This run uses the ASAP7 PDK with modified .lib files. The gates' delay, capacitance and power values were changed, so the results differ from those of the original ASAP7. The other PDK files (.lef, .gds, wire RC) are unchanged.

**config.mk**
```make
export PLATFORM = asap7
export DESIGN_NAME = nibbler_fetch_unit
export DESIGN_NICKNAME = d
export VERILOG_FILES = /design/src/rtl/nibbler_fetch_unit.sv
export SDC_FILE = /design/constraint.sdc
export NUM_CORES = 1
export LEC_CHECK = 0
export BUFFER_PORTS_ARGS = -buffer_cell BUFx2_ASAP7_75t_R
export CORE_MARGIN = 1
export CORE_UTILIZATION = 50
export CORNER = TC
export CTS_BUF_LIST = BUFx8_ASAP7_75t_R
export DETAILED_ROUTE_END_ITERATION = 10
export HOLD_SLACK_MARGIN = 15.0
export PLACE_DENSITY = 0.86
export SLEW_MARGIN = 20
export SYNTH_ARGS = -nofsm -noshare
export SYNTH_HDL_FRONTEND = slang
export SYNTH_SLANG_ARGS = --single-unit
export TC_NLDM_LIB_FILES = /design/modified/asap7sc7p5t_AO_RVT_TT_nldm_211120.lib /design/modified/asap7sc7p5t_INVBUF_RVT_TT_nldm_220122.lib /design/modified/asap7sc7p5t_OA_RVT_TT_nldm_211120.lib /design/modified/asap7sc7p5t_SIMPLE_RVT_TT_nldm_211120.lib /design/modified/asap7sc7p5t_SEQ_RVT_TT_nldm_220123.lib
```
**constraint.sdc**
```tcl
# times in ps, capacitances in fF
create_clock -name clk -period 455 [get_ports clk]
set_clock_uncertainty 15 [all_clocks]
set_input_delay 0 -clock clk [delete_from_list [all_inputs] [get_ports clk]]
set_output_delay 0 -clock clk [all_outputs]
set_load 2 [all_outputs]
```
**src/rtl/nibbler_fetch_unit.sv**
```systemverilog
// rtl/nibbler_fetch_unit.sv - Nibbler instruction fetch sequencer: PC, ROM req/ack, opcode/operand split
// Optional fetch timeout with sticky FAULT state is enabled by defining NIBBLER_FETCH_TIMEOUT_EN.
module nibbler_fetch_unit #(
  parameter int                ADDR_W         = 12,
  parameter logic [ADDR_W-1:0] RESET_PC       = '0,
  parameter int                TIMEOUT_CYCLES = 15
) (
  input  logic              clk,
  input  logic              reset,
  output logic              mem_req,
  output logic [ADDR_W-1:0] mem_addr,
  input  logic              mem_ack,
  input  logic [7:0]        mem_data,
  output logic              instr_valid,
  input  logic              instr_ready,
  output logic [3:0]        instr_opcode,
  output logic [3:0]        instr_operand,
  output logic [ADDR_W-1:0] instr_pc,
  input  logic              jump_en,
  input  logic [ADDR_W-1:0] jump_addr,
  input  logic              halt,
  output logic              busy,
  output logic              fault
);

`ifdef NIBBLER_FETCH_TIMEOUT_EN
  typedef enum logic [1:0] {S_IDLE, S_FETCH, S_HOLD, S_FAULT} state_t;
`else
  typedef enum logic [1:0] {S_IDLE, S_FETCH, S_HOLD} state_t;
`endif

  state_t            r_state;
  logic [ADDR_W-1:0] r_pc;
  logic              r_mem_req;
  logic [ADDR_W-1:0] r_mem_addr;
  logic              r_instr_valid;
  logic [3:0]        r_opcode;
  logic [3:0]        r_operand;
  logic [ADDR_W-1:0] r_instr_pc;
  logic              r_flush;
  logic [ADDR_W-1:0] w_next_pc;
  logic              w_timeout;

  // A jump in the same cycle as a new request must redirect that request.
  assign w_next_pc = jump_en ? jump_addr : r_pc;

`ifdef NIBBLER_FETCH_TIMEOUT_EN
  localparam int WAIT_W = ($clog2(TIMEOUT_CYCLES) < 4) ? 4 : $clog2(TIMEOUT_CYCLES);
  localparam logic [WAIT_W-1:0] WAIT_LAST = WAIT_W'(TIMEOUT_CYCLES - 1);

  logic              r_fault;
  logic [WAIT_W-1:0] r_wait;

  always_ff @(posedge clk) begin
    if (reset || r_state != S_FETCH || !r_mem_req || mem_ack) begin
      r_wait <= '0;
    end else if (r_wait != WAIT_LAST) begin
      r_wait <= r_wait + WAIT_W'(1);
    end
  end

  assign w_timeout = (r_state == S_FETCH) && r_mem_req && !mem_ack && (r_wait == WAIT_LAST);
  assign fault     = r_fault;
`else
  assign w_timeout = 1'b0;
  assign fault     = 1'b0;
`endif

  always_ff @(posedge clk) begin
    if (reset) begin
      r_state       <= S_IDLE;
      r_pc          <= RESET_PC;
      r_mem_req     <= 1'b0;
      r_mem_addr    <= '0;
      r_instr_valid <= 1'b0;
      r_opcode      <= 4'h0;
      r_operand     <= 4'h0;
      r_instr_pc    <= '0;
      r_flush       <= 1'b0;
`ifdef NIBBLER_FETCH_TIMEOUT_EN
      r_fault       <= 1'b0;
`endif
    end else begin
      if (jump_en) begin
        r_pc <= jump_addr;
      end
      case (r_state)
        S_IDLE: begin
          if (!halt) begin
            r_state    <= S_FETCH;
            r_mem_req  <= 1'b1;
            r_mem_addr <= w_next_pc;
          end
        end
        S_FETCH: begin
          if (!r_mem_req) begin
            // Gap cycle after a discarded byte: reissue at the (possibly new) PC.
            r_mem_req  <= 1'b1;
            r_mem_addr <= w_next_pc;
          end else if (mem_ack) begin
            if (r_flush || jump_en) begin
              r_flush   <= 1'b0;
              r_mem_req <= 1'b0;
              if (halt) begin
                r_state <= S_IDLE;
              end
            end else begin
              r_opcode      <= mem_data[7:4];
              r_operand     <= mem_data[3:0];
              r_instr_pc    <= r_pc;
              r_pc          <= r_pc + ADDR_W'(1);
              r_instr_valid <= 1'b1;
              r_mem_req     <= 1'b0;
              r_state       <= S_HOLD;
            end
          end else if (w_timeout) begin
            r_mem_req <= 1'b0;
            r_flush   <= 1'b0;
`ifdef NIBBLER_FETCH_TIMEOUT_EN
            r_fault   <= 1'b1;
            r_state   <= S_FAULT;
`endif
          end else if (jump_en) begin
            r_flush <= 1'b1;
          end
        end
        S_HOLD: begin
          // A jump with ready low drops the offered instruction; with ready high it completes first.
          if (instr_ready || jump_en) begin
            r_instr_valid <= 1'b0;
            if (halt) begin
              r_state <= S_IDLE;
            end else begin
              r_state    <= S_FETCH;
              r_mem_req  <= 1'b1;
              r_mem_addr <= w_next_pc;
            end
          end
        end
        default: begin
          r_mem_req     <= 1'b0;
          r_instr_valid <= 1'b0;
        end
      endcase
    end
  end

  assign mem_req       = r_mem_req;
  assign mem_addr      = r_mem_addr;
  assign instr_valid   = r_instr_valid;
  assign instr_opcode  = r_opcode;
  assign instr_operand = r_operand;
  assign instr_pc      = r_instr_pc;
  assign busy          = (r_state != S_IDLE);

endmodule

```
**asap7_excerpts/config.mk**
```make
# Some lines of asap7/config.mk
# A value set with ?= is a default, which the design's own settings replace.
export DONT_USE_CELLS          = *x1p*_ASAP7* *xp*_ASAP7*
export DONT_USE_CELLS          += SDF* ICG*
export IO_PLACER_H             ?= M4
export IO_PLACER_V             ?= M5
export PLACE_DENSITY ?= 0.60
export MIN_ROUTING_LAYER       ?= M2
export MIN_CLK_ROUTING_LAYER   ?= M4
export MAX_ROUTING_LAYER       ?= M7
```
**asap7_excerpts/tech.lef**
```lef
# Some lines of asap7/lef/asap7_tech_1x_201209.lef
LAYER M2
  TYPE ROUTING ;
  DIRECTION HORIZONTAL ;
  WIDTH 0.018 ;
  PITCH 0.045 0.036 ;
END M2
LAYER M3
  TYPE ROUTING ;
  DIRECTION VERTICAL ;
  PITCH 0.036 ;
  WIDTH 0.018 ;
END M3
LAYER M4
  TYPE ROUTING ;
  DIRECTION HORIZONTAL ;
  PITCH 0.048 ;
  WIDTH 0.024 ;
END M4
LAYER M5
  TYPE ROUTING ;
  DIRECTION VERTICAL ;
  PITCH 0.048 ;
  WIDTH 0.024 ;
END M5
LAYER M6
  TYPE ROUTING ;
  DIRECTION HORIZONTAL ;
  PITCH 0.064 ;
  WIDTH 0.032 ;
END M6
LAYER M7
  TYPE ROUTING ;
  DIRECTION VERTICAL ;
  PITCH 0.064 ;
  WIDTH 0.032 ;
  TYPE ROUTING ;
  DIRECTION VERTICAL ;
END M7
# Some lines of asap7/lef/asap7sc7p5t_28_R_1x_220121a.lef
SITE asap7sc7p5t
  CLASS CORE ;
  SIZE 0.054 BY 0.270 ;
END asap7sc7p5t
```
**asap7_excerpts/setRC.tcl**
```tcl
# Some lines of asap7/setRC.tcl
# Resistance in kohm and capacitance in fF, per um of wire. Final timing uses extracted values instead.
set_layer_rc -layer M2 -resistance 4.62311E-02 -capacitance 1.84542E-01
set_layer_rc -layer M3 -resistance 3.63251E-02 -capacitance 1.53955E-01
set_layer_rc -layer M4 -resistance 2.03083E-02 -capacitance 1.89434E-01
set_layer_rc -layer M5 -resistance 1.93005E-02 -capacitance 1.71593E-01
set_layer_rc -layer M6 -resistance 1.18619E-02 -capacitance 1.76146E-01
set_layer_rc -layer M7 -resistance 1.25311E-02 -capacitance 1.47030E-01
set_wire_rc -signal -resistance 3.23151E-02 -capacitance 1.73323E-01
set_wire_rc -clock -resistance 5.13971E-02 -capacitance 1.44549E-01
```
**asap7_excerpts/modified/cells.lib**
```liberty
/* modified .lib (not the original values) */
/* An excerpt, not the whole library; the values are the modified ones that the flow read. Cells:
   for some kinds of gate, the type with the most instances after synthesis of run 1. It also covers
   part of the worst setup path after layout of run 1. Delay tables are given for some arcs of that
   path, cut to the rows and columns near its slews and loads. Where several tables fit an arc's
   edges, the slowest sets its delay; tables that set no delay on this path are left out. Further
   tables are examples, with their first few index points only. All files have the units and
   conditions of the first. Everything else is left out. */
/* /design/modified/asap7sc7p5t_AO_RVT_TT_nldm_211120.lib (modified) */
library (asap7sc7p5t_AO_RVT_TT_nldm_211120) {
  delay_model : table_lookup;
  capacitive_load_unit (1,ff);
  leakage_power_unit : "1pW";
  time_unit : "1ps";
  voltage_unit : "1V";
  input_threshold_pct_fall : 50;
  input_threshold_pct_rise : 50;
  nom_voltage : 0.7;
  output_threshold_pct_fall : 50;
  output_threshold_pct_rise : 50;
  slew_lower_threshold_pct_fall : 10;
  slew_lower_threshold_pct_rise : 10;
  slew_upper_threshold_pct_fall : 90;
  slew_upper_threshold_pct_rise : 90;
  lu_table_template (delay_template_7x7_x1) {
    variable_1 : input_net_transition;
    variable_2 : total_output_net_capacitance;
  }
  cell (AO21x1_ASAP7_75t_R) {
    area : 0.08748;
    leakage_power () {
      value : 110.413;
    }
    pin (Y) {
      direction : output;
      function : "(A1 * A2) + (B)";
    }
    pin (A1) {
      direction : input;
      capacitance : 0.500422;
      rise_capacitance : 0.500422;
      fall_capacitance : 0.492731;
    }
    pin (A2) {
      direction : input;
      capacitance : 0.513018;
      rise_capacitance : 0.513018;
      fall_capacitance : 0.512649;
    }
    pin (B) {
      direction : input;
      capacitance : 0.513663;
      rise_capacitance : 0.508059;
      fall_capacitance : 0.513663;
    }
  }
  cell (AO22x1_ASAP7_75t_R) {
    area : 0.13122;
    pin (Y) {
      direction : output;
      function : "(A1 * A2) + (B1 * B2)";
      timing () {
        related_pin : "A2";
        timing_sense : positive_unate;
        timing_type : combinational;
        when : "(A1 * !B1 * B2)";
        cell_rise (delay_template_7x7_x1) {
          index_1 ("10, 20");
          index_2 ("0.72, 1.44, 2.88");
          values ( \
            "26.3886, 30.5601, 37.8547", \
            "30.1781, 34.3385, 41.6376" \
          );
        }
      }
    }
    pin (A1) {
      direction : input;
      capacitance : 0.335957;
      rise_capacitance : 0.335957;
      fall_capacitance : 0.335462;
    }
    pin (A2) {
      direction : input;
      capacitance : 0.367718;
      rise_capacitance : 0.363833;
      fall_capacitance : 0.367718;
    }
    pin (B1) {
      direction : input;
      capacitance : 0.357239;
      rise_capacitance : 0.357239;
      fall_capacitance : 0.35243;
    }
    pin (B2) {
      direction : input;
      capacitance : 0.381098;
      rise_capacitance : 0.381098;
      fall_capacitance : 0.380915;
    }
  }
}
/* /design/modified/asap7sc7p5t_INVBUF_RVT_TT_nldm_220122.lib (modified) */
library (asap7sc7p5t_INVBUF_RVT_TT_nldm_211120) {
  lu_table_template (delay_template_7x7_x1) {
    variable_1 : input_net_transition;
    variable_2 : total_output_net_capacitance;
  }
  power_lut_template (power_template_7x7_x1) {
    variable_1 : input_transition_time;
    variable_2 : total_output_net_capacitance;
  }
  cell (BUFx2_ASAP7_75t_R) {
    area : 0.0729;
    leakage_power () {
      value : 185.539;
    }
    pin (Y) {
      direction : output;
      function : "A";
    }
    pin (A) {
      direction : input;
      capacitance : 0.416738;
      rise_capacitance : 0.416738;
      fall_capacitance : 0.416699;
    }
  }
  cell (BUFx3_ASAP7_75t_R) {
    area : 0.08748;
    pin (Y) {
      direction : output;
      function : "A";
      timing () {
        related_pin : "A";
        timing_sense : positive_unate;
        timing_type : combinational;
        cell_rise (delay_template_7x7_x1) {
          index_1 ("40, 80, 160");
          index_2 ("5.76, 11.52");
          values ( \
            "42.6749, 53.101", \
            "52.2167, 62.6508", \
            "65.1607, 75.6184" \
          );
        }
      }
    }
    pin (A) {
      direction : input;
      capacitance : 0.49108;
      rise_capacitance : 0.49108;
      fall_capacitance : 0.491061;
    }
  }
  cell (INVx1_ASAP7_75t_R) {
    area : 0.04374;
    leakage_power () {
      value : 58.321;
    }
    pin (Y) {
      direction : output;
      function : "!A";
      internal_power () {
        related_pin : "A";
        rise_power (power_template_7x7_x1) {
          index_1 ("5, 10, 20");
          index_2 ("0.72, 1.44, 2.88");
          values ( \
            "0.11185, 0.114776, 0.116754", \
            "0.106938, 0.109699, 0.110544", \
            "0.105216, 0.106961, 0.11043" \
          );
        }
      }
    }
    pin (A) {
      direction : input;
      capacitance : 0.595131;
      rise_capacitance : 0.595131;
      fall_capacitance : 0.594861;
    }
  }
  cell (INVx3_ASAP7_75t_R) {
    area : 0.0729;
    pin (Y) {
      direction : output;
      function : "!A";
      timing () {
        related_pin : "A";
        timing_sense : negative_unate;
        timing_type : combinational;
        cell_rise (delay_template_7x7_x1) {
          index_1 ("20, 40, 80");
          index_2 ("1.44, 2.88, 5.76");
          values ( \
            "8.57687, 11.0996, 15.04", \
            "11.4146, 15.0326, 20.4199", \
            "15.3248, 20.3252, 27.7287" \
          );
        }
      }
    }
    pin (A) {
      direction : input;
      capacitance : 1.69619;
      rise_capacitance : 1.69511;
      fall_capacitance : 1.69619;
    }
  }
}
/* /design/modified/asap7sc7p5t_OA_RVT_TT_nldm_211120.lib (modified) */
library (asap7sc7p5t_OA_RVT_TT_nldm_211120) {
  lu_table_template (delay_template_7x7_x1) {
    variable_1 : input_net_transition;
    variable_2 : total_output_net_capacitance;
  }
  power_lut_template (power_template_7x7_x1) {
    variable_1 : input_transition_time;
    variable_2 : total_output_net_capacitance;
  }
  cell (OA211x2_ASAP7_75t_R) {
    area : 0.11664;
    leakage_power () {
      value : 155.277;
    }
    pin (Y) {
      direction : output;
      function : "(A1 * B * C) + (A2 * B * C)";
      timing () {
        related_pin : "A1";
        timing_sense : positive_unate;
        timing_type : combinational;
        cell_rise (delay_template_7x7_x1) {
          index_1 ("5, 10, 20");
          index_2 ("1.44, 2.88, 5.76");
          values ( \
            "29.6961, 34.4221, 42.3126", \
            "31.2866, 36.0185, 43.8997", \
            "34.7804, 39.4952, 47.3531" \
          );
        }
      }
      internal_power () {
        related_pin : "C";
        when : "(!A1 * A2 * B)";
        rise_power (power_template_7x7_x1) {
          index_1 ("5, 10");
          index_2 ("1.44, 2.88");
          values ( \
            "0.125891, 0.130026", \
            "0.124573, 0.128801" \
          );
        }
      }
    }
    pin (A1) {
      direction : input;
      capacitance : 0.37095;
      rise_capacitance : 0.367173;
      fall_capacitance : 0.37095;
    }
    pin (A2) {
      direction : input;
      capacitance : 0.39285;
      rise_capacitance : 0.392655;
      fall_capacitance : 0.39285;
    }
    pin (B) {
      direction : input;
      capacitance : 0.299297;
      rise_capacitance : 0.299297;
      fall_capacitance : 0.294537;
    }
    pin (C) {
      direction : input;
      capacitance : 0.307385;
      rise_capacitance : 0.307385;
      fall_capacitance : 0.300851;
    }
  }
}
/* /design/modified/asap7sc7p5t_SIMPLE_RVT_TT_nldm_211120.lib (modified) */
library (asap7sc7p5t_SIMPLE_RVT_TT_nldm_211120) {
  lu_table_template (delay_template_7x7_x1) {
    variable_1 : input_net_transition;
    variable_2 : total_output_net_capacitance;
  }
  cell (AND3x1_ASAP7_75t_R) {
    area : 0.08748;
    leakage_power () {
      value : 97.7372;
    }
    pin (Y) {
      direction : output;
      function : "(A * B * C)";
    }
    pin (A) {
      direction : input;
      capacitance : 0.430521;
      rise_capacitance : 0.430044;
      fall_capacitance : 0.430521;
    }
    pin (B) {
      direction : input;
      capacitance : 0.403701;
      rise_capacitance : 0.403701;
      fall_capacitance : 0.395004;
    }
    pin (C) {
      direction : input;
      capacitance : 0.403172;
      rise_capacitance : 0.403172;
      fall_capacitance : 0.393672;
    }
  }
  cell (AND4x1_ASAP7_75t_R) {
    area : 0.10206;
    pin (Y) {
      direction : output;
      function : "(A * B * C * D)";
      timing () {
        related_pin : "C";
        timing_sense : positive_unate;
        timing_type : combinational;
        cell_rise (delay_template_7x7_x1) {
          index_1 ("10, 20, 40");
          index_2 ("2.88, 5.76, 11.52, 23.04");
          values ( \
            "59.4423, 77.1408, 110.445, 176.018", \
            "62.0552, 79.7396, 113.067, 178.646", \
            "66.9753, 84.7257, 118.074, 183.679" \
          );
        }
      }
    }
    pin (A) {
      direction : input;
      capacitance : 0.434073;
      rise_capacitance : 0.433228;
      fall_capacitance : 0.434073;
    }
    pin (B) {
      direction : input;
      capacitance : 0.40334;
      rise_capacitance : 0.40334;
      fall_capacitance : 0.395053;
    }
    pin (C) {
      direction : input;
      capacitance : 0.400992;
      rise_capacitance : 0.400992;
      fall_capacitance : 0.391346;
    }
    pin (D) {
      direction : input;
      capacitance : 0.414479;
      rise_capacitance : 0.414479;
      fall_capacitance : 0.405005;
    }
  }
  cell (NAND2x1_ASAP7_75t_R) {
    area : 0.08748;
    leakage_power () {
      value : 120.431;
    }
    pin (Y) {
      direction : output;
      function : "(!A) + (!B)";
      timing () {
        related_pin : "A";
        timing_sense : negative_unate;
        timing_type : combinational;
        cell_rise (delay_template_7x7_x1) {
          index_1 ("5, 10");
          index_2 ("0.72, 1.44, 2.88");
          values ( \
            "11.6224, 14.9423, 21.4175", \
            "13.5436, 16.9725, 23.4261" \
          );
        }
      }
    }
    pin (A) {
      direction : input;
      capacitance : 0.722834;
      rise_capacitance : 0.722834;
      fall_capacitance : 0.696399;
    }
    pin (B) {
      direction : input;
      capacitance : 0.722942;
      rise_capacitance : 0.721855;
      fall_capacitance : 0.722942;
    }
  }
  cell (NOR2x1_ASAP7_75t_R) {
    area : 0.08748;
    leakage_power () {
      value : 94.3722;
    }
    pin (Y) {
      direction : output;
      function : "(!A * !B)";
      timing () {
        related_pin : "A";
        timing_sense : negative_unate;
        timing_type : combinational;
        cell_rise (delay_template_7x7_x1) {
          index_1 ("5, 10");
          index_2 ("0.72, 1.44, 2.88");
          values ( \
            "7.78677, 10.1407, 14.778", \
            "9.04829, 11.4208, 16.0822" \
          );
        }
      }
    }
    pin (A) {
      direction : input;
      capacitance : 0.851156;
      rise_capacitance : 0.819182;
      fall_capacitance : 0.851156;
    }
    pin (B) {
      direction : input;
      capacitance : 0.864603;
      rise_capacitance : 0.864603;
      fall_capacitance : 0.862503;
    }
  }
  cell (OR4x1_ASAP7_75t_R) {
    area : 0.10206;
    leakage_power () {
      value : 79.0559;
    }
    pin (Y) {
      direction : output;
      function : "(A) + (B) + (C) + (D)";
      timing () {
        related_pin : "A";
        timing_sense : positive_unate;
        timing_type : combinational;
        cell_rise (delay_template_7x7_x1) {
          index_1 ("5, 10");
          index_2 ("0.72, 1.44");
          values ( \
            "14.3063, 17.5559", \
            "16.1029, 19.3372" \
          );
        }
      }
    }
    pin (A) {
      direction : input;
      capacitance : 0.518672;
      rise_capacitance : 0.518672;
      fall_capacitance : 0.515473;
    }
    pin (B) {
      direction : input;
      capacitance : 0.480114;
      rise_capacitance : 0.470734;
      fall_capacitance : 0.480114;
    }
    pin (C) {
      direction : input;
      capacitance : 0.476566;
      rise_capacitance : 0.467215;
      fall_capacitance : 0.476566;
    }
    pin (D) {
      direction : input;
      capacitance : 0.493492;
      rise_capacitance : 0.482669;
      fall_capacitance : 0.493492;
    }
  }
  cell (TIELOx1_ASAP7_75t_R) {
    area : 0.04374;
    leakage_power () {
      value : 2.45027;
    }
    pin (L) {
      direction : output;
      function : "0";
    }
  }
  cell (XNOR2x1_ASAP7_75t_R) {
    area : 0.17496;
    leakage_power () {
      value : 255.583;
    }
    pin (Y) {
      direction : output;
      function : "(A * B) + (!A * !B)";
      timing () {
        related_pin : "A";
        timing_sense : positive_unate;
        timing_type : combinational;
        when : "B";
        cell_rise (delay_template_7x7_x1) {
          index_1 ("5, 10");
          index_2 ("0.72, 1.44");
          values ( \
            "16.3919, 18.2397", \
            "17.6126, 19.3792" \
          );
        }
      }
    }
    pin (A) {
      direction : input;
      capacitance : 1.13967;
      rise_capacitance : 1.11477;
      fall_capacitance : 1.13967;
    }
    pin (B) {
      direction : input;
      capacitance : 1.13726;
      rise_capacitance : 1.12908;
      fall_capacitance : 1.13726;
    }
  }
}
/* /design/modified/asap7sc7p5t_SEQ_RVT_TT_nldm_220123.lib (modified) */
library (asap7sc7p5t_SEQ_RVT_TT_nldm_220123) {
  lu_table_template (delay_template_7x7) {
    variable_1 : input_net_transition;
    variable_2 : total_output_net_capacitance;
  }
  power_lut_template (passive_power_template_7x1) {
    variable_1 : input_transition_time;
  }
  cell (DFFHQNx1_ASAP7_75t_R) {
    area : 0.2916;
    leakage_power () {
      value : 328.524;
    }
    pin (QN) {
      direction : output;
      function : "IQN";
      timing () {
        related_pin : "CLK";
        timing_sense : non_unate;
        timing_type : rising_edge;
        cell_fall (delay_template_7x7) {
          index_1 ("10, 20, 40, 80");
          index_2 ("2.88, 5.76, 11.52");
          values ( \
            "67.9651, 81.883, 104.985", \
            "71.6288, 85.5502, 108.66", \
            "77.932, 91.8557, 114.983", \
            "86.602, 100.534, 123.651" \
          );
        }
      }
    }
    pin (CLK) {
      direction : input;
      capacitance : 0.403526;
      rise_capacitance : 0.403297;
      fall_capacitance : 0.403526;
      internal_power () {
        when : "(!D * !QN)";
        fall_power (passive_power_template_7x1) {
          index_1 ("5, 10, 20");
          values ( \
            "0.344302, 0.342243, 0.338704" \
          );
        }
      }
    }
    pin (D) {
      direction : input;
      capacitance : 0.474999;
      rise_capacitance : 0.474999;
      fall_capacitance : 0.47235;
    }
    ff (IQN,IQNN) {
      clocked_on : "CLK";
      next_state : "!D";
    }
  }
}
```
# results with the modified .lib
* Use of the excerpt's cells after synthesis of run 1 *
instances and area
  library cell      number  total area (um^2)
  INVx1             51      2.231
  DFFHQNx1          49      14.288
  BUFx2             28      2.041
  OA211x2           26      3.033
  AO21x1            23      2.012
  BUFx3             17      1.487
  AND3x1            16      1.400
  NAND2x1           16      1.400
  NOR2x1            14      1.225
  OR4x1             6       0.612
  AO22x1            4       0.525
  AND4x1            3       0.306
  XNOR2x1           1       0.175
  INVx3             1       0.073
  TIELOx1           1       0.044
  other types (19)  82      10.789
  total             338     41.640

* Cell delays on the worst setup path of the routed design of run 1 *
With extracted wires. A load is pins plus wire; the timer also models wire resistance, so a delay can differ from the table's value at that load.

launch
  path type = reg-to-reg
  launch clock arrival = 63.2 ps

arcs
  library cell  pins       transitions   wire delay to the input (ps)  input transition (ps)  fanout  load (fF)  cell delay (ps)  output arrival (ps)
  DFFHQNx1      CLK to QN  rise to fall  0.0                           21.2                   10      7.72       93.4             156.6
  INVx3         A to Y     fall to rise  0.8                           76.6                   5       3.12       20.3             177.7
  AND4x1        C to Y     rise to rise  0.4                           23.9                   10      7.59       90.6             268.7
  BUFx3         A to Y     rise to rise  1.5                           110.5                  13      8.21       60.3             330.6
  AO32x1        A2 to Y    rise to rise  2.4                           42.7                   1       0.65       34.9             367.8
  BUFx2         A to Y     rise to rise  0.1                           16.5                   1       0.92       26.2             394.1
  AO22x1        A2 to Y    rise to rise  0.1                           11.2                   1       0.66       26.5             420.7
  BUFx2         A to Y     rise to rise  0.1                           14.1                   1       0.56       24.1             444.8

at the end point
  arrival time = 444.9 ps
  data required time = 491.9 ps
  slack = 47.0 ps

# results with the modified .lib
==> flow_summary.ini, run 1 <==
[setup_path]
critPathMostFrequentCell = BUFx2
path_cells = INVx3 > AND4x1 > BUFx3 > AO32x1 > BUFx2 > AO22x1 > BUFx2
critPathTopFamily = buffers and inverters
crit_path_start_kind = flip-flop
worstPathArrival_ps = 445
path_buf_inv = 4
required_ps = 492
cp_slowest_cell = DFFHQNx1
crit_fanout = 13
cp_slowest_stage_delay_ps = 93
crit_path_end_kind = flip-flop
critPathKind = reg -> reg

[floorplanning]
die_w_um = 11.1
placementRows = 33
die_y_um = 11.1
start_util_pct = 51.5
ios = 62
core_region_area_um2 = 80.8
die-area_um2 = 124

[sta]
worst_slew_pin_slew_ps = 124
period_needed_ps = 408
finalSetupViolCount = 0
finalSetupTns_ps = 0
max_freq_ghz = 2.45
grt_setup_unrepaired = no
hold_violations = 0
slew_viol_final = 0
finalCritPeriodShare_pct = 89.7
max_slew_margin_pct = 61.3

[synth]
ys_seq_elements = 49
ys_seq_area_share_pct = 34.3
yosysWarningCount = 1
syn_avg_cell_area_um2 = 0.123
synth-xor-area-share_pct = 0.420
synth_comb_area_leader = compound AO/OA/AOI/OAI gates
syn_inst = 338
yosys.area_share.simple_pct = 16.5
syn-cell-area_um2 = 41.6
synthAdderAreaFrac_pct = 0
synth_compound_area_share_pct = 30.6
syn_nets = 364
synth.distinct_cells = 34

[clock_tree]
clock_sinks = 49
cts.clk_slew.worst_paths_ps = 21
cts_setup_buffers = 0
cts_buffers = 5
root_buffer = BUFx8
tritoncts = done
h-tree-depth = 2
clk_path_buf_depth = 2
clk_latency_ps = 63

[global_route]
grt_max_degree = 29
grt_pass1_vias = 3078
grt_pass1_wl_um = 1340
overflow = 0
grt.total_usage_pct = 8.21

[drt]
wl_um = 830
drtIter0Drc = 92
via_per_inst = 6.51
vias = 3203
firstDrtPassIters = 4
antenna_left = 0
drcViolationCount = 0
wl_per_cell_um = 1.69

[place]
portBuffers = 60
place_inst = 414
place.gp.congestion = 0.532
dpl.hpwl_um = 572

[power_and_ir_drop]
peakVddDrop_v = 0.00174
p_leak_nw = 53.0
cellPowerDensity_nw_per_um2 = 4300

[layout]
area_growth_pct = 19.1
antennaDiodeCount = 0
finalNonFillerCells = 492
fin_nets = 452
drive_above_1_share_pct = 47.4

[flow_run]
cap_violations = 0

[worst_hold_path]
hold_path.class = in -> reg

[status]
status = finished, final reports clean
-- where the power goes --
| part | switching [mW] | leakage (nW) | internal, mW |
|---|---|---|---|
| combinational | 0.0267 | 35.4 | 0.0268 |
| sequential | 0.00619 | 15.6 | 0.0816 |
| clock | 0.0359 | 1.98 | 0.0361 |
| total | 0.0688 | 53.0 | 0.145 |
-- cell type report --
class | instances | area, um^2
Multi-Input combinational cell | 179 | 19.8
Fill cell | 425 | 31.2
Inverter | 53 | 2.36
Tie cell | 1 | 0.0437
Sequential cell | 49 | 14.3
Clock inverter | 1 | 0.0437
Clock buffer | 6 | 1.05
Tap cell | 66 | 1.92
Timing Repair Buffer | 137 | 10.1
-- kinds of logic (layout without fill, tap and decap cells) --
family | count (synthesis) | in the layout
AO/OA/AOI/OAI | 104 | 104
XOR/XNOR | 1 | 1
AND/OR/NAND/NOR | 74 | 74
buffers and inverters | 109 | 197
flip-flops | 49 | 49
other | 1 | 1
-- cells in the mapped netlist (all sizes together) --
library cell   n  share of area, %
BUF           56                12
AO221          2              0.70
NOR2          14               2.9
OR2            3              0.63
DFFHQN        49                34
AND5           1              0.28
AO21          23               4.8
OA21          16               3.9
OA31           5               2.6
INV           53               5.7
AOI211        12               5.0
OR5            2              0.56
OA211         26               7.3
AND3          16               3.4
OR4            6               1.5
AO22           4               1.3
OAI22          1              0.35
NAND2         17               3.7
AO32           7               2.0
AND4           3              0.74
NOR3           1              0.39
XNOR2          1              0.42
AND2           6               1.4
AOI21          3              0.84
OAI21          3              0.84
OR3            5               1.1
AOI221         2              0.98
TIELO          1              0.11
-- sequential cells by signal, indices dropped and copies added (netlist names) --
signal         count
r_pc              12
instr_opcode       4
instr_operand      4
instr_pc          12
mem_addr          12
mem_req            1
r_flush            1
r_state            2
instr_valid        1
-- repair_timing --
item,in CTS,in global routing
hold buffers,71,0
endpoints found under the hold margin,42,0
gates resized for setup,0,0
-- metrics by stage --
step	power, mW	worst slack (ps)	utilization (%)	hold slack (ps)	instance area, um^2
floorplan	0.129	139	-	3.39	41.6
global placement	0.136	104	53.6	28.7	43.3
detailed placement	0.136	95.1	53.6	28.9	43.3
CTS	0.213	53.4	61.4	18.7	49.6
global route	0.220	36.5	61.4	21.9	49.6
finish	0.213	47.0	61.4	20.2	49.6
-- worst paths after layout --
| check | startpoint | slack, ps | end | cells past startpoint |
|---|---|---|---|---|
| max | r_state[0] | 47 | r_pc[3] | 7 |
| min | halt | 20 | r_state[0] | 5 |
| max reg2reg | r_state[0] | 47 | r_pc[3] | 7 |
| min reg2reg | mem_addr[1] | 51 | mem_addr[1] | 1 |
-- cells in the final DEF (no fill, tap or decap), drive strengths merged, types with 5 or more instances in the layout --
master	netlist	final
NAND2	17	17
BUF	56	143
AND2	6	6
OA31	5	5
OA21	16	16
INV	53	54
AOI211	12	12
OA211	26	26
AO32	7	7
OR3	5	5
NOR2	14	14
DFFHQN	49	49
OR4	6	6
AO21	23	23
AND3	16	16
-- layer usage --
layer,vias to the layer above,GRT usage [%],routed length (um)
M6,0,0,0
M5,0,2.00,25
M7,-,0,0
M4,33,2.87,87
M3,212,17.5,412
M1,1298,-,-
M2,1660,17.3,304
-- worst reg2reg max path, stage by stage, from the launching register on --
cell,delay (ps)
DFFHQNx1,93
INVx3,21
AND4x1,91
BUFx3,62
AO32x1,37
BUFx2,26
AO22x1,27
BUFx2,24
Power figures use the tool's default switching activity.
==> run 2, diff against run 1 <==
CELL_PAD_IN_SITES_DETAIL_PLACEMENT = 0   (was not set)
CELL_PAD_IN_SITES_GLOBAL_PLACEMENT = 1   (was not set)
CORE_UTILIZATION = 48   (was 50)
PLACE_DENSITY = 0.95   (was 0.86)
# results with the modified .lib
==> run 2 against run 1 <==
Against the previous run: flip-flop and latch count unchanged; setup slack better by 22 ps; final cell count decreased by 1.2%.
==> flow_summary.ini, run 2 (synthesis results as in run 1) <==
[status]
status = finished, final reports clean

[clock_tree]
clock_sinks = 49
root_buffer = BUFx8
tritoncts = done
clk_latency_ps = 64
cts_buffers = 5
cts_setup_buffers = 0
cts.clk_slew.worst_paths_ps = 22
clk_path_buf_depth = 2
h-tree-depth = 2
ctsResizeCount = 0

[layout]
drive_above_1_share_pct = 46.4
fin_util_pct = 57.5
final_common_cell = BUFx2
most-common-layout-cells = BUFx2 (124), INVx1 (52), DFFHQNx1 (49)
stdcell_area_um2 = 49.0
antennaDiodeCount = 0
area_growth_pct = 17.8
fin_nets = 443
fillCellCount = 461

[global_route]
overflow = 0
grt.total_usage_pct = 8.22
grt_pass1_wl_um = 1370
grt_max_degree = 34
grt_pass1_vias = 3104

[floorplanning]
die_w_um = 11.3
die-area_um2 = 128
placementRows = 34
core_region_area_um2 = 85.3
die_y_um = 11.3
ios = 62
start_util_pct = 48.8

[setup_path]
worstPathArrival_ps = 424
startpoint = r_state[0]
crit_path_start_kind = flip-flop
crit_fanout = 16
crit_path_end_kind = flip-flop
critPathKind = reg -> reg
crit-reg2reg-launch = r_state[0]
required_ps = 493

[sta]
finalSetupTns_ps = 0
max_slew_margin_pct = 55.2
hold_violations = 0
worst_slew_pin_slew_ps = 143
finalCritPeriodShare_pct = 84.8
max_freq_ghz = 2.59
slew_viol_final = 0
grt_setup_unrepaired = no
finalSetupViolCount = 0
period_needed_ps = 386

[drt]
antenna_left = 0
firstDrtPassIters = 4
drtIter0Drc = 48
m3WireLength_um = 429
vias = 3166
drcViolationCount = 0
top_layer_used = M5
m4WireLength_um = 75
wl_per_cell_um = 1.71
wl_um = 832
wl_m2_um = 300
via_per_inst = 6.51

[worst_hold_path]
hp-start = halt
hold_path.class = in -> reg

[power_and_ir_drop]
cellPowerDensity_nw_per_um2 = 4390
p_leak_nw = 52.0
peakVddDrop_v = 0.00133

[place]
dpl_cell_area_um2 = 43.2
place.gp.congestion = 0.543
portBuffers = 60
dpl.hpwl_um = 558

[flow_run]
cap_violations = 0
run 2: changes by cell type in the layout (fill, tap and decap cells not counted), sizes merged:
cell / delta
BUF: -9
INV: +1
run 2: critical path, stage by stage (launching register included):
cell      delay (ps)
DFFHQNx1          93
INVx3             20
AND4x1            89
BUFx3             65
AO32x1            37
AO22x1            28
BUFx2             25
run 2: area by class of cell:
type	instances	area [um^2]	share of cell area, %
repair buffers	128	9.39	19.1
clock inverters	2	0.117	0.238
clock buffers	6	1.05	2.14
inverters	53	2.36	4.82
tie cells	1	0.0437	0.0892
well taps	68	1.98	4.04
multi-input cells	179	19.8	40.4
flip-flops and latches	49	14.3	29.1
run 2: worst paths after layout:
| kind | end | slack [ps] | cells past startpoint |
|---|---|---|---|
| hold reg to reg | mem_addr[5] | 51 | 1 |
| setup / recovery | r_pc[8] | 69 | 6 |
| setup reg to reg | r_pc[8] | 69 | 6 |
| hold / removal | r_state[0] | 19 | 5 |
run 2: through the flow:
step	cells	setup slack, ps	hold slack (ps)	total power [mW]
after global placement	414	94.4	28.8	0.136
after global routing	486	59.4	19.7	0.223
final	486	69.4	18.8	0.215
after floorplan	338	139	3.39	0.129
after CTS	486	72.4	16.1	0.216
after detailed placement	414	90.2	29.0	0.136
run 2: metal layers:
layer | up-vias | track usage, %
M7 | - | 0
M3 | 189 | 17.8
M2 | 1660 | 17.1
M6 | 0 | 0
M5 | 0 | 2.13
M4 | 36 | 2.79
M1 | 1281 | -
run 2: repair_timing:
item / 4_1_cts / 5_1_grt
hold buffers: 64 / 0
endpoints found under the hold margin: 37 / 0
setup endpoints to repair: 0 / 0
run 2: power breakdown:
| group | leakage, nW | switching, mW | internal, mW |
|---|---|---|---|
| combinational | 34.3 | 0.0263 | 0.0258 |
| clock | 2.06 | 0.0384 | 0.0369 |
| sequential | 15.6 | 0.00614 | 0.0816 |
